**src/rtl/cpu_defs.sv**
```systemverilog
// Shared definitions for the fetch front end:
// opcodes, predictor modes, queue entry layout, immediates.
package cpu_defs;

  localparam logic [6:0] OP_JAL    = 7'b1101111;
  localparam logic [6:0] OP_JALR   = 7'b1100111;
  localparam logic [6:0] OP_BRANCH = 7'b1100011;

  localparam int PRED_ALWAYS  = 0;
  localparam int PRED_NEVER   = 1;
  localparam int PRED_BIMODAL = 2;

  localparam logic [1:0] CTR_INIT = 2'b10;

  typedef enum logic {
    ST_RUN,
    ST_JWAIT
  } fetch_state_e;

  typedef struct packed {
    logic [31:0] inst;
    logic [31:0] addr;
    logic        is_c;
    logic        pred_taken;
    logic [31:0] pred_addr;
  } iq_entry_t;

  function automatic logic [31:0] imm_j(
    input logic [31:0] i
  );
    return {{12{i[31]}}, i[19:12], i[20],
            i[30:21], 1'b0};
  endfunction

  function automatic logic [31:0] imm_b(
    input logic [31:0] i
  );
    return {{20{i[31]}}, i[7], i[30:25],
            i[11:8], 1'b0};
  endfunction

endpackage

```
**src/rtl/fetch_unit_bht.sv**
```systemverilog
// Bimodal branch history table: 2-bit saturating
// counters, async read, update visible next cycle.
import cpu_defs::*;

module bht #(
  parameter int IDX_W = 6
) (
  input  logic             clk_i,
  input  logic             rst_i,
  input  logic             en_i,
  input  logic [IDX_W-1:0] rd_idx_i,
  output logic [1:0]       rd_ctr_o,
  input  logic             upd_valid_i,
  input  logic [IDX_W-1:0] upd_idx_i,
  input  logic             upd_taken_i
);

  localparam int N = 2 ** IDX_W;

  logic [1:0] ctr_q [N];
  logic [1:0] ctr_d;

  assign rd_ctr_o = ctr_q[rd_idx_i];

  // saturating step of the counter being updated
  always_comb begin
    ctr_d = ctr_q[upd_idx_i];
    if (upd_taken_i) begin
      if (ctr_d != 2'b11)
        ctr_d = ctr_d + 2'd1;
    end else begin
      if (ctr_d != 2'b00)
        ctr_d = ctr_d - 2'd1;
    end
  end

  // table reset to weakly taken, then commit updates
  always_ff @(posedge clk_i) begin
    if (rst_i) begin
      for (int i = 0; i < N; i++)
        ctr_q[i] <= CTR_INIT;
    end else if (en_i && upd_valid_i) begin
      ctr_q[upd_idx_i] <= ctr_d;
    end
  end

endmodule

```
**src/rtl/fetch_unit.sv**
```systemverilog
// Fetch front end: PC, predecode, branch prediction
// and an instruction queue toward the decoder.
import cpu_defs::*;

module fetch_unit #(
  parameter int          IQ_DEPTH  = 8,
  parameter int          PRED_MODE = 2,
  parameter int          BHT_IDX_W = 6,
  parameter logic [31:0] RESET_PC  = 32'h0
) (
  input  logic        clk_in,
  input  logic        rst_in,
  input  logic        rdy_in,
  input  logic        clear,
  input  logic        melt,
  input  logic [31:0] corr_jump_addr,
  output logic        if_enable,
  output logic [31:0] if_addr,
  input  logic        inst_ready,
  input  logic        is_c,
  input  logic [31:0] inst_val,
  output logic        q_valid,
  input  logic        q_ready,
  output logic [31:0] q_inst,
  output logic [31:0] q_addr,
  output logic        q_is_c,
  output logic        q_pred_taken,
  output logic [31:0] q_pred_addr,
  input  logic        upd_valid,
  input  logic [31:0] upd_addr,
  input  logic        upd_taken
);

  localparam int PTR_W = $clog2(IQ_DEPTH);
  localparam int CNT_W = PTR_W + 1;
  localparam logic [CNT_W-1:0] FULL =
    CNT_W'(IQ_DEPTH);

  fetch_state_e     st_q, st_d;
  logic [31:0]      pc_q, pc_d;
  logic [PTR_W-1:0] head_q, head_d;
  logic [PTR_W-1:0] tail_q, tail_d;
  logic [CNT_W-1:0] cnt_q, cnt_d;
  iq_entry_t        iq_q [IQ_DEPTH];
  iq_entry_t        ent;
  iq_entry_t        head_ent;
  logic             push;
  logic             pop;
  logic             pred_bit;
  logic             jwait_set;
  logic [31:0]      seq_pc;
  logic [6:0]       opc;

  assign opc = inst_val[6:0];

  assign if_enable = !clear
                   && (st_q == ST_RUN)
                   && (cnt_q < FULL);
  assign if_addr   = pc_q;

  assign push = rdy_in && inst_ready && if_enable;
  assign pop  = rdy_in && !clear
              && q_valid && q_ready;

  generate
    if (PRED_MODE == PRED_BIMODAL) begin : g_bht
      logic [1:0] ctr;
      logic       unused_bht;
      bht #(
        .IDX_W(BHT_IDX_W)
      ) u_bht (
        .clk_i      (clk_in),
        .rst_i      (rst_in),
        .en_i       (rdy_in),
        .rd_idx_i   (pc_q[BHT_IDX_W:1]),
        .rd_ctr_o   (ctr),
        .upd_valid_i(upd_valid),
        .upd_idx_i  (upd_addr[BHT_IDX_W:1]),
        .upd_taken_i(upd_taken)
      );
      assign pred_bit   = ctr[1];
      assign unused_bht = ^{ctr[0],
                            upd_addr[31:BHT_IDX_W+1],
                            upd_addr[0]};
    end else begin : g_static
      logic unused_upd;
      assign pred_bit   = (PRED_MODE == PRED_ALWAYS);
      assign unused_upd = ^{upd_valid, upd_addr,
                            upd_taken};
    end
  endgenerate

  // predecode: build the entry and predicted next PC
  always_comb begin
    seq_pc         = pc_q + (is_c ? 32'd2 : 32'd4);
    jwait_set      = 1'b0;
    ent            = '0;
    ent.inst       = inst_val;
    ent.addr       = pc_q;
    ent.is_c       = is_c;
    ent.pred_taken = 1'b0;
    ent.pred_addr  = seq_pc;
    unique case (1'b1)
      (opc == OP_JAL): begin
        ent.pred_taken = 1'b1;
        ent.pred_addr  = pc_q + imm_j(inst_val);
      end
      (opc == OP_BRANCH): begin
        ent.pred_taken = pred_bit;
        if (pred_bit)
          ent.pred_addr = pc_q + imm_b(inst_val);
      end
      (opc == OP_JALR): begin
        jwait_set = 1'b1;
      end
      default: ;
    endcase
  end

  // next state: flush beats redirect beats push/pop
  always_comb begin
    st_d   = st_q;
    pc_d   = pc_q;
    head_d = head_q;
    tail_d = tail_q;
    cnt_d  = cnt_q;
    if (clear) begin
      st_d   = ST_RUN;
      pc_d   = corr_jump_addr;
      head_d = '0;
      tail_d = '0;
      cnt_d  = '0;
    end else begin
      if (push) begin
        pc_d   = ent.pred_addr;
        tail_d = tail_q + PTR_W'(1);
        if (jwait_set)
          st_d = ST_JWAIT;
      end
      if (melt) begin
        pc_d = corr_jump_addr;
        st_d = ST_RUN;
      end
      if (pop)
        head_d = head_q + PTR_W'(1);
      unique case ({push, pop})
        2'b10:   cnt_d = cnt_q + CNT_W'(1);
        2'b01:   cnt_d = cnt_q - CNT_W'(1);
        default: ;
      endcase
    end
  end

  // control registers, frozen while rdy_in is low
  always_ff @(posedge clk_in) begin
    if (rst_in) begin
      st_q   <= ST_RUN;
      pc_q   <= RESET_PC;
      head_q <= '0;
      tail_q <= '0;
      cnt_q  <= '0;
    end else if (rdy_in) begin
      st_q   <= st_d;
      pc_q   <= pc_d;
      head_q <= head_d;
      tail_q <= tail_d;
      cnt_q  <= cnt_d;
    end
  end

  // queue storage write at the tail
  always_ff @(posedge clk_in) begin
    if (!rst_in && push)
      iq_q[tail_q] <= ent;
  end

  assign q_valid = (cnt_q != '0);

  // head view, zeroed while the queue is empty
  always_comb begin
    head_ent = '0;
    if (q_valid)
      head_ent = iq_q[head_q];
  end

  assign q_inst       = head_ent.inst;
  assign q_addr       = head_ent.addr;
  assign q_is_c       = head_ent.is_c;
  assign q_pred_taken = head_ent.pred_taken;
  assign q_pred_addr  = head_ent.pred_addr;

endmodule

```
**config.mk**
```make
export PLATFORM = asap7
export DESIGN_NAME = fetch_unit
export DESIGN_NICKNAME = d
export VERILOG_FILES = /design/src/rtl/cpu_defs.sv /design/src/rtl/fetch_unit_bht.sv /design/src/rtl/fetch_unit.sv
export SDC_FILE = /design/constraint.sdc
export NUM_CORES = 1
export LEC_CHECK = 0
export BUFFER_PORTS_ARGS = -buffer_cell BUFx4_ASAP7_75t_R
export CAP_MARGIN = 0
export CORE_UTILIZATION = 30
export CORNER = BC
export CTS_CLUSTER_DIAMETER = 50
export CTS_CLUSTER_SIZE = 28
export DETAILED_ROUTE_END_ITERATION = 12
export MAX_ROUTING_LAYER = M5
export SLEW_MARGIN = 20
export SYNTH_ARGS = -nofsm -noshare
export SYNTH_HDL_FRONTEND = slang
export SYNTH_SLANG_ARGS = --single-unit
```
**constraint.sdc**
```tcl
# times in ps, capacitances in fF
create_clock -name clk_in -period 785 [get_ports clk_in]
set_clock_uncertainty 15 [all_clocks]
set_input_delay 39.25 -clock clk_in [delete_from_list [all_inputs] [get_ports clk_in]]
set_output_delay 39.25 -clock clk_in [all_outputs]
set_load 1 [all_outputs]
```
; After elaboration in Yosys (flattened, before gate mapping)
; Memory sizes are Yosys's and may differ from the RTL's. A register that Yosys moved wholly into a read port is not among the register bits.
; Index checks and enable logic that the tools add are counted.
; W data, S select, Z words.
[classes]
eq_ne = 6
n_lt_le_gt_ge = 1
n_bitwise = 1
n_reduce_logical = 24
n_mux = 35
n_addsub = 9
[ops]
columns = operator, count
row1 = $mux W32, 4
row2 = $mux W98, 1
row3 = $pmux W33 S2, 1
row4 = $add A32 B32 Y32, 2
row5 = $add A32 B3 Y32, 1
row6 = $eq A7 B7 Y1 const B, 3
row7 = $mux W3, 7
row8 = $mux W6, 3
row9 = $mux W1, 13
row10 = $logic_and A1 B1 Y1, 9
row11 = $reduce_bool A3 Y1, 3
row12 = $mux W2, 4
row13 = $pmux W4 S2, 1
row14 = $reduce_and A2 Y1, 4
row15 = $add A3 B1 Y3 const B, 2
row16 = $reduce_bool A2 Y1, 3
row17 = $add A4 B1 Y4 const B, 1
row18 = $lt A4 B4 Y1 const B, 1
row19 = $mux W4, 1
row20 = $reduce_bool A4 Y1, 1
row21 = $sub A4 B1 Y4 const B, 1
row22 = $reduce_and A3 Y1, 1
row23 = $add A2 B1 Y2 const B, 1
row24 = $eq A2 B1 Y1 const B, 1
row25 = 6 further kinds, 7
[totals]
mem_bits_rw = 912
ff_bits = 43
mem_count = 2
elab_cells = 83
output_inout_bits = 132
input_bits = 106
[mem_list]
columns = name, words, width, rd, rd_ports_with_merged_regs, wr, line_no
row1 = iq_q, 8, 98, 1, 1, 1, fetch_unit.sv:44  ; iq_entry_t iq_q [IQ_DEPTH];
row2 = g_bht.u_bht.ctr_q, 64, 2, 2, 1, 64, fetch_unit_bht.sv:20  ; logic [1:0] ctr_q [N];

; Longest topological paths before layout
; Gate-level depths: netlist of run 1.
[depth]
depth_word = 9
depth_mapped = 16
ltp_nobuf = 12

; Cells and area by module
; From an unflattened synthesis of run 1, not the netlist that was laid out.
[hier_totals]
hier_cells = 6364
area_unflattened_um2 = 761.790
[modules_own_cells]
columns = mod, cells_each, n_inst, area_per_inst_um2, seq_area_each_um2
row1 = fetch_unit, 5226, 1, 639.785, 239.695
row2 = bht, 1138, 1, 122.005, 37.325

; Least setup slack after synthesis of run 1
; No wires, ideal clock.
[synth_timing]
kind = register -> register
from = reg pc_q[1], in the netlist if_addr[1]
to = reg pc_q[11], in the netlist if_addr[11]
required_ps = 754.8
setup_ps = 15.2
path_stages_with_launch = 16
synth_period_minus_slack_ps = 363.5
path_buffers = 3
path_slack_ps = 421.5
arrival_ps = 333.3
cell_sequence = DFFHQNx1 -> BUFx6f -> INVx1 -> BUFx2 -> AND2x2 -> FAx1 -> MAJx2 -> MAJx2 -> AOI211x1 -> OA21x2 -> OA33x2 -> OA211x2 -> BUFx2 -> AO21x1 -> OA21x2 -> NOR2x1
[synth_via]
elab_chain_len = 6
word_cells_on_any_way = 8
classes_between = 3 x add/sub / 5 x mux
[synth_lines]
columns = item, line_no
row1 = start: declaration, fetch_unit.sv:40  ; logic [31:0] pc_q, pc_d;
row2 = start signal: assignment, fetch_unit.sv:164  ; pc_q <= pc_d;
row3 = $add A32 B3 Y32 or $add A32 B32 Y32 (tied branches), "fetch_unit.sv:95, fetch_unit.sv:111"
row4 = $mux W32, fetch_unit.sv:110  ; if (pred_bit)
row5 = $pmux W33 S2 (*), fetch_unit.sv:103  ; unique case (1'b1)
row6 = $mux W32 (*), fetch_unit.sv:134  ; if (push) begin
row7 = $mux W32 (*), fetch_unit.sv:140  ; if (melt) begin
row8 = $mux W32 (*), fetch_unit.sv:127  ; if (clear) begin
; Every way passes the cells marked *; elsewhere a longest branch is shown, timed or not. The select of a mux whose other input is x is not followed.
; A chain may end at the register's enable or synchronous reset.

==> results of run 1 <==
where the power goes:
part / internal [W] / leakage [nW] / switching (W)
combinational: 0.000417 / 401 / 0.000363
sequential: 0.00200 / 141 / 0.0000897
clock: 0.000676 / 18.7 / 0.000637
total: 0.00309 / 561 / 0.00109
worst min-delay path by stage:
| stage | cells after the start | end | from |
|---|---|---|---|
| 2_1_floorplan | 3 | iq_q[1][12] | iq_q[1][12] |
| 3_3_place_gp | 2 | iq_q[5][71] | iq_q[5][71] |
| 3_5_place_dp | 3 | iq_q[7][19] | iq_q[7][19] |
| 4_1_cts | 5 | iq_q[1][71] | inst_val[5] |
| 5_1_grt | 5 | if_addr[31] | corr_jump_addr[31] |
| 6_report | 4 | if_addr[29] | corr_jump_addr[29] |
synthesized netlist by cell type, types with 2 or more instances:
master / instances
AND2x2: 290
AND3x1: 131
AND4x1: 45
AND5x1: 7
AO211x2: 8
AO21x1: 432
AO221x1: 15
AO222x2: 2
AO22x1: 31
AO31x2: 3
AO32x1: 27
AOI211x1: 15
AOI21x1: 143
AOI221x1: 7
AOI22x1: 4
BUFx2: 554
BUFx3: 19
BUFx4f: 2
BUFx6f: 8
DFFHQNx1: 956
FAx1: 4
INVx1: 555
INVx2: 3
MAJx2: 11
NAND2x1: 819
NAND3x1: 41
NOR2x1: 269
NOR3x1: 11
OA211x2: 442
OA21x2: 600
OA221x2: 2
OA222x2: 4
OA22x2: 7
OA31x2: 3
OA33x2: 2
OAI21x1: 91
OAI22x1: 67
OR2x2: 84
OR3x1: 249
OR3x2: 3
OR4x1: 40
OR5x1: 5
XNOR2x2: 74
XOR2x2: 20
registers in the layout (all words and copies together), names as in the netlist, named ones only:
register,count
if_addr,32
head_q,3
iq_q,776
g_bht.u_bht.ctr_q,128
cnt_q,4
tail_q,3
st_q,1
final cells by class:
class	count	area, sq um
timing repair buffer	442	40.8
tap	463	13.5
sequential	956	279
inverter	558	24.5
clock inverter	3	1.08
multi-input combinational	4011	406
clock buffer	49	17.6
fill	11100	1720
metrics by stage:
stage,worst slack [ps],area [sq um]
2_1_floorplan,422,752
3_3_place_gp,286,749
3_5_place_dp,287,749
4_1_cts,267,782
5_1_grt,263,782
6_report,267,782
metal layers:
metal | part of all wire, % | routed length, um | up-vias | global-route usage (%)
M3 | 49 | 10300 | 3091 | 18.6
M7 | 0 | 0 | - | -
M6 | 0 | 0 | 0 | -
M1 | - | - | 20300 | -
M2 | 39 | 8270 | 30900 | 20.9
M4 | 9.7 | 2030 | 341 | 2.35
M5 | 1.9 | 394 | 0 | 1.11
worst reg2reg max path, stage by stage, from the launching register on:
cell and delay (ps):
DFFHQNx1 76, BUFx3 51, NAND2x1 39, OA211x2 22
AOI221x1 15, NAND2x1 15, AND5x1 53, AO21x1 77
OA21x2 52, OA222x2 55, AOI211x1 21, OA21x2 26
logic make-up after synthesis:
family          share of synthesized area, %
compound gates                          27.6
xor+xnor                                2.03
fa+ha+maj                              0.301
buf+inv                                 9.03
flops                                   37.1
simple gates                            23.9
timing repair:
action	4_1_cts	5_1_grt
hold buffers	188	0
setup endpoints to repair	0	0
endpoints found under the hold margin	308	0
==> reports/metrics.yaml, run 1 <==
setup_viol: 0
fp.dieArea_sq_um: 2710
synth-seq-cells: 956
port_buffers: 211
critical_path.endpoint: "if_addr[17]"
layout_commonest_cell: "DFFHQNx1"
cp_top_family: "compound AO/OA/AOI/OAI gates"
detail_route.iter0.violations: 1129
stdcell_count: 6482
grt_use_total_pct: 11.5
finalPower_w: 0.00418
syn_inst: 6108
r2r_slack_ps: 267
yosys_warnings: 1
cts-root-buf: "BUFx16f"
r2r_end: "if_addr[17]"
fin_util_pct: 31.3
clk_path_buf_depth: 3
gr-total-overflow: 0
cts.sinks: 956
vias: 54500
relSlewSlack_pct: 9.29
dp_hpwl_um: 13100
ys.flop_type: "DFFHQNx1"
cp.arrival_ps: 572
hold_ws_ps: 10.4
place.gp.congestion: 0.661
drt-wirelength-per-cell_um: 3.23
critPathSlowestCell: "DFFHQNx1"
rows: 185
vias_per_cell: 8.41
criticalPathCategory: "register to register"
period_share_pct: 66.0
syn_nets: 6218
max-vdd-ir-drop_uv: 2400
cap_violations: 0
initial_core_util_pct: 30.1
htree_levels: 2
io_pins: 238
die_y_um: 52.1
critPathCaptureType: "register"
critical_path_buf_inv_count: 1
r2r_cells: 11
synth_sequential_area_ratio_pct: 37.1
synth_area_per_cell_sq_um: 0.123
grt_start_max_net_pins: 128
worstPathRequired_ps: 839
area_delta_synth_final_pct: 4.04
synth.largest_area_cell: "DFFHQNx1"
fin_nets: 6119
route.detailed.drc: 0
cts_resized: 0
worstSetupStartpointType: "register"
status: "finished clean"
ys_types: 47
cts_tree: "done"
cts_setup_buffers: 0
critPathMaxStageDelay_ps: 76
layout_common_cells: "DFFHQNx1, NAND2x1, OA21x2"
clk-insertion-delay-late_ps: 77
cts_made_buffers: 40
finalSetupTns_ps: 0
dr.pass1.iters: 5
dpl.cell_count: 6240
cellLeakagePower_nw: 561
cp_cell_sequence: "BUFx3, NAND2x1, OA211x2, AOI221x1, NAND2x1, AND5x1, AO21x1, OA21x2, OA222x2, AOI211x1, OA21x2"
ant_nets: 0
p_per_area_nw_per_um2: 5350
coreArea_sq_um: 2500
hold_class: "primary input to register"
grt_setup_unrepaired: "no"
max_freq_mhz: 1930
grt_pass1_wl_um: 29600
final-hold-violation-count: 0
period_needed_ps: 518
clkTransAtPathRegs_ps: 19
diodes: 0
grt_pass1_vias: 46500
worst_slew_pin_slew_ps: 290
drive_gt1_share_pct: 34.4
synth.area.top_cells: "DFFHQNx1, NAND2x1, OA21x2"
synthArstFlopShare_pct: 0
synthesis.area_sq_um: 752
worstSetupPathDepth: 11
synth_top_area_share_pct: 37.1
drt-total-wl_um: 20900
die_w_um: 52.1
critPathMaxFanout: 37
finalMaxSlewViolations: 0
(Power assumes the default switching activity.)
==> inputs of run 2 (changes only) <==
==> constraint.sdc (replaced) <==
# times in ps, capacitances in fF
create_clock -name clk_in -period 443 [get_ports clk_in]
set_clock_uncertainty 15 [all_clocks]
set_input_delay 22.15 -clock clk_in [delete_from_list [all_inputs] [get_ports clk_in]]
set_output_delay 22.15 -clock clk_in [all_outputs]
set_load 1 [all_outputs]
==> run 2 against run 1 <==
Count of clock-buffer cells in the layout down 1. Non-clock buffer count up 273. Via count up 2.0%. Die area unchanged. Worst setup slack worse by 250 ps. Critical path type unchanged. First-iteration DRC count up 7.7%. Clock power up 79%. Global-route usage up 0.21 points. Sequential power up 76%.
==> reports/metrics.yaml, run 2 (synthesis results as in run 1) <==
status: "finished clean"  # unchanged
initial_core_util_pct: 30.1  # unchanged
ant_nets: 0  # unchanged
fin_ws_ps: 17.7  # was 267 ps
critPathSlowestCell: "DFFHQNx1"  # unchanged
period_needed_ps: 425  # was 518 ps
hold_class: "primary input to register"  # unchanged
critPathCaptureType: "register"  # unchanged
relSlewSlack_pct: 12.9  # was 9.29%
cts.sinks: 956  # unchanged
grt_pass1_vias: 48400  # was 46,500
detail_route.iter0.violations: 1216  # was 1,129
cellLeakagePower_nw: 585  # was 561 nW
fp.dieArea_sq_um: 2710  # unchanged
cp_top_family: "compound AO/OA/AOI/OAI gates"  # unchanged
io_pins: 238  # unchanged
r2r_cells: 14  # was 11
largest_reg_flops: 776  # unchanged
finalSetupTns_ps: 0  # unchanged
dr.pass1.iters: 5  # unchanged
largest_register: "iq_q"  # unchanged
rows: 185  # unchanged
drt-wirelength-per-cell_um: 3.14  # was 3.23 um
setup_viol: 0  # unchanged
drt-total-wl_um: 21200  # was 20,900 um
max_freq_mhz: 2350  # was 1930 MHz
final-hold-violation-count: 0  # unchanged
route.detailed.drc: 0  # unchanged
gr-total-overflow: 0  # unchanged
area_delta_synth_final_pct: 7.06  # was 4.04%
grt_start_max_net_pins: 88  # was 128
diodes: 0  # unchanged
layout_common_cells: "DFFHQNx1, NAND2x1, OA21x2"  # unchanged
layout_commonest_cell: "DFFHQNx1"  # unchanged
critPathMaxStageDelay_ps: 64  # was 76 ps
vias: 55600  # was 54,500
worstPathRequired_ps: 495  # was 839 ps
criticalPathCategory: "register to register"  # unchanged
max-vdd-ir-drop_uv: 4340  # was 2400 uV
cap_violations: 0  # unchanged
grt_pass1_wl_um: 30300  # was 29,600 um
drive_gt1_share_pct: 37.3  # was 34.4%
htree_levels: 2  # unchanged
clk_path_buf_depth: 3  # unchanged
cts-root-buf: "BUFx16f"  # unchanged
port_buffers: 211  # unchanged
r2r_slack_ps: 18  # was 267 ps
die_y_um: 52.1  # unchanged
hold_depth: 6  # was 4
die_w_um: 52.1  # unchanged
r2r_end: "if_addr[6]"  # was if_addr[17]
cp_common_cell: "AO21x1"
grt_use_total_pct: 11.8  # was 11.5%
cts_made_buffers: 40  # unchanged
clk-insertion-delay-late_ps: 80  # was 77 ps
place_ws_ps: 44.8  # was 287 ps
n_fill_cell: 11200  # was 11,100
cp_cell_sequence: "BUFx6f, NAND2x1, OA211x2, AO21x1, OR3x1, AND5x1, AO21x1, BUFx3, AO21x1, OA211x2, AO21x1, BUFx2, AOI21x1, BUFx2"  # was BUFx3, NAND2x1, OA211x2, AOI221x1, NAND2x1, AND5x1, AO21x1, OA21x2, OA222x2, AOI211x1, OA21x2
coreArea_sq_um: 2500  # unchanged
cp.arrival_ps: 478  # was 572 ps
fin_nets: 6392  # was 6,119
finalMaxSlewViolations: 0  # unchanged
worstSetupStartpointType: "register"  # unchanged
place.gp.congestion: 0.681  # was 0.661
min_from: "is_c"  # was corr_jump_addr[29]
cts_tree: "done"  # unchanged
vias_per_cell: 8.24  # was 8.41
grt_setup_unrepaired: "no"  # unchanged
p_per_area_nw_per_um2: 9300  # was 5350 nW/um^2
worst_slew_pin_slew_ps: 279  # was 290 ps
min_to: "iq_q[2][33]"  # was if_addr[29]
period_share_pct: 96.0  # was 66.0%
critical_path_buf_inv_count: 4  # was 1
dp_hpwl_um: 14200  # was 13,100 um
critPathMaxFanout: 17  # was 37
clkTransAtPathRegs_ps: 17  # was 19 ps
-- run 2: cell count changes in the layout (fill, tap and decap cells not counted), sizes merged --
| cell | delta |
|---|---|
| CKINVDC | -1 |
| INV | +1 |
| BUF | +272 |
-- run 2: metal layers --
metal / routed length, um / track usage (%) / share of wire (%) / up-vias
M3: 10300 / 18.9 / 49 / 3082
M5: 452 / 1.26 / 2.1 / 0
M1: - / - / - / 20800
M7: 0 / - / 0 / -
M4: 2060 / 2.31 / 9.7 / 340
M6: 0 / - / 0 / 0
M2: 8350 / 21.3 / 39 / 31400
-- run 2: worst reg2reg max path, delay by kind of cell, from the launching register on --
family	cells	stage delay [ps]
flip-flops	1	64
AO/OA/AOI/OAI	7	182
buffers and inverters	4	101
AND/OR/NAND/NOR	3	55
-- run 2: how the worst max path moves through the flow --
stage               slack, ps       start  depth (start not counted)     endpoint
floorplan                  80  if_addr[1]                         15  if_addr[11]
global placement           43    register                         11  iq_q[5][26]
detailed placement         45    register                         11  iq_q[5][26]
CTS                        26    register                         14   if_addr[6]
global route               11    register                         14   if_addr[6]
finish                     18    register                         14   if_addr[6]
-- run 2: stage by stage --
step	instance area, sq um	hold WS, ps	total power, W	util (%)	instances
after floorplan	752	17.9	0.00495	-	6108
after global placement	762	29.3	0.00518	30.5	6364
after detailed placement	762	29.4	0.00518	30.5	6364
after CTS	805	0.00185	0.00751	32.2	6754
after global routing	805	8.06	0.00765	32.2	6754
final	805	14.3	0.00749	32.2	6754
-- run 2: repair_timing --
| item | CTS | global route |
|---|---|---|
| resized for setup | 0 | 0 |
| hold endpoints to repair | 433 | 0 |
| hold buffers | 339 | 0 |
| setup buffers | 0 | 0 |
-- run 2: layout make-up --
class                           instances  area [sq um]  share of cell area (%)
Timing Repair Buffer                  715          63.5                    7.89
Inverter                              558          24.5                    3.04
Tap cell                              463          13.5                    1.68
Clock inverter                          3         0.846                   0.105
Clock buffer                           48          17.9                    2.22
Multi-Input combinational cell       4011           406                    50.4
Sequential cell                       956           279                    34.6
-- run 2: power by group --
part	internal [W]	switching [W]
clock network	0.00122	0.00113
registers	0.00355	0.000130
logic	0.000773	0.000690
total	0.00554	0.00195
==> inputs of run 3 (changes only) <==
--- a/config.mk
+++ b/config.mk
@@ -7,12 +7,13 @@
 export LEC_CHECK = 0
 export BUFFER_PORTS_ARGS = -buffer_cell BUFx4_ASAP7_75t_R
 export CAP_MARGIN = 0
-export CORE_UTILIZATION = 30
+export CORE_UTILIZATION = 56
 export CORNER = BC
 export CTS_CLUSTER_DIAMETER = 50
 export CTS_CLUSTER_SIZE = 28
 export DETAILED_ROUTE_END_ITERATION = 12
 export MAX_ROUTING_LAYER = M5
+export PLACE_DENSITY = 0.78
 export SLEW_MARGIN = 20
 export SYNTH_ARGS = -nofsm -noshare
 export SYNTH_HDL_FRONTEND = slang
==> run 3 against run 2 <==
The flow now finishes with violations (negative setup slack). Count of clock-buffer cells in the layout fell by 1. Power is 6.1% lower. Sequential cell count is the same. Design area decreased by 1.3%. Cell count shrank 2.1%. Global-route usage increased by 7.2 points. Worst hold slack got worse by 9.8 ps. Critical path depth fell by 9. Worst setup slack lost 42 ps. Utilization up 27 points. Largest power group unchanged. Highest routed layer unchanged.
==> reports/metrics.yaml, run 3 (synthesis results as in run 1) <==
cts_tree: "done"  # unchanged
fin_ws_ps: -24.2  # was 17.7 ps
gr-usage-m3_pct: 29.4  # was 18.9%
gr-total-overflow: 0  # unchanged
status: "complete, but fails checks"  # was finished clean
violations: "negative setup slack"
die_w_um: 38.6  # was 52.1 um
cts.sinks: 956  # unchanged
port_buffers: 211  # unchanged
fp.dieArea_sq_um: 1490  # was 2710 sq um
largest_register: "iq_q"  # unchanged
clockPowerShare_pct: 27.2  # was 31.3%
die_y_um: 38.6  # was 52.1 um
detail_route.iter0.violations: 1371  # was 1,216
power.share.switching_pct: 27.0  # was 26.0%
dpl.cell_count: 6226  # was 6,364
critPathMaxFanout: 108  # was 17
route.detailed.drc: 0  # unchanged
max-vdd-ir-drop_uv: 4260  # was 4340 uV
top_usage_layer: "M2"  # unchanged
setup_viol: 7  # was 0
hold_class: "primary input to register"  # unchanged
fin_util_pct: 59.6  # was 32.2%
cellLeakagePower_nw: 577  # was 585 nW
layout_common_cells: "DFFHQNx1, NAND2x1, OA21x2"  # unchanged
grt_use_total_pct: 19.0  # was 11.8%
grt_use_m4_pct: 3.95  # was 2.31%
p_comb_share_pct: 20.5  # was 19.5%
n_fill_cell: 6809  # was 11,200
gr-usage-m2_pct: 35.3  # was 21.3%
drive_gt1_share_pct: 37.1  # was 37.3%
clk-insertion-delay-late_ps: 86  # was 80 ps
cap_violations: 0  # unchanged
rows: 135  # was 185
period_needed_ps: 467  # was 425 ps
worstSetupStartpointType: "register"  # unchanged
vias: 55800  # was 55,600
layout_commonest_cell: "DFFHQNx1"  # unchanged
final-hold-violation-count: 0  # unchanged
largest_reg_flops: 776  # unchanged
stdcell_count: 6609  # was 6,754
p_int_w: 0.00513  # was 0.00554 W
io_pins: 238  # unchanged
vias_per_cell: 8.45  # was 8.24
grt_start_max_net_pins: 109  # was 88
diodes: 0  # unchanged
place.gp.congestion: 0.709  # was 0.681
clk_path_buf_depth: 3  # unchanged
place_area_sq_um: 757  # was 762 sq um
design_area_sq_um: 795  # was 805 sq um
worstPathRequired_ps: 406  # was 495 ps
initial_core_util_pct: 56.3  # was 30.1%
clkTransAtPathRegs_ps: 28  # was 17 ps
htree_levels: 2  # unchanged
worst_slew_pin_slew_ps: 285  # was 279 ps
grt_setup_unrepaired: "no"  # unchanged
criticalPathCategory: "register to output pin"  # was register to register
grt_pass1_vias: 48700  # was 48,400
cts_made_buffers: 40  # unchanged
grt_pass1_wl_um: 27600  # was 30,300 um
relSlewSlack_pct: 10.9  # was 12.9%
period_share_pct: 105  # was 96.0%
coreArea_sq_um: 1330  # was 2500 sq um
drt-wirelength-per-cell_um: 2.84  # was 3.14 um
critPathCaptureType: "output pin"  # was register
finalMaxSlewViolations: 0  # unchanged
fin_nets: 6373  # was 6,392
cts-root-buf: "BUFx8"  # was BUFx16f
cts_resized: 0  # unchanged
ant_nets: 0  # unchanged
dr.pass1.iters: 4  # was 5
p_per_area_nw_per_um2: 8850  # was 9300 nW/um^2
drt-total-wl_um: 18700  # was 21,200 um
cp.arrival_ps: 430  # was 478 ps
net-switching-power_w: 0.00190  # was 0.00195 W
area_delta_synth_final_pct: 5.69  # was 7.06%
hold_ws_ps: 4.54  # was 14.3 ps
dp_hpwl_um: 12300  # was 14,200 um
max_freq_mhz: 2140  # was 2350 MHz
pwr-share-seq_pct: 52.3  # was 49.1%
==> run 3: changes by cell type in the layout (fill, tap and decap cells not counted), sizes merged <==
cell     delta
INV         -1
CKINVDC     +1
BUF        -20
==> run 3: final timing paths <==
path,slack (ps),startpoint,cells past startpoint,to
hold reg to reg,30,iq_q[7][30],3,iq_q[7][30]
setup / recovery,-24,register,5,q_pred_addr[4]
setup reg to reg,19,register,13,if_addr[6]
hold / removal,5,upd_addr[2],5,g_bht.u_bht.ctr_q[39][0]
==> run 3: final cells by class <==
cell class	count	area, sq um	share of cell area, %
Clock buffer	47	12.6	1.59
Clock inverter	3	1.08	0.136
Inverter	558	24.5	3.08
Multi-Input combinational cell	4011	406	51.1
Sequential cell	956	279	35.1
Tap cell	338	9.86	1.24
Timing Repair Buffer	696	61.8	7.78
==> run 3: timing repair <==
| item | 4_1_cts | 5_1_grt |
|---|---|---|
| setup endpoints to repair | 0 | 1 |
| hold buffers | 330 | 0 |
| setup buffers | 0 | 3 |
| endpoints found under the hold margin | 388 | 0 |
==> run 3: power by group through the flow <==
| stage | logic, W | registers [W] | clock network (W) |
|---|---|---|---|
| floorplan | 0.00118 | 0.00377 | 0 |
| global placement | 0.00135 | 0.00380 | 0 |
| detailed placement | 0.00136 | 0.00380 | 0 |
| CTS | 0.00143 | 0.00368 | 0.00191 |
| global route | 0.00149 | 0.00368 | 0.00199 |
| finish | 0.00145 | 0.00368 | 0.00191 |
==> run 3: per-layer routing <==
metal | vias up | wire length [um]
M3 | 4057 | 8920
M6 | 0 | 0
M4 | 394 | 2670
M1 | 20800 | -
M5 | 0 | 470
M7 | - | 0
M2 | 30600 | 6680
==> run 3: worst max-delay path, cell delays in order, from the launching register on <==
cell	delay, ps
DFFHQNx3	75
BUFx24	37
OA211x2	65
OR3x1	22
OA211x2	27
BUFx4	19
==> run 3: through the flow <==
step / TNS (ps) / worst slack (ps) / total power, W
final: -79.1 / -24.2 / 0.00703
after global routing: 0 / 5.44 / 0.00717
after CTS: 0 / 37.2 / 0.00702
after detailed placement: 0 / 49.4 / 0.00515
after global placement: 0 / 52.7 / 0.00514
after floorplan: 0 / 79.5 / 0.00495
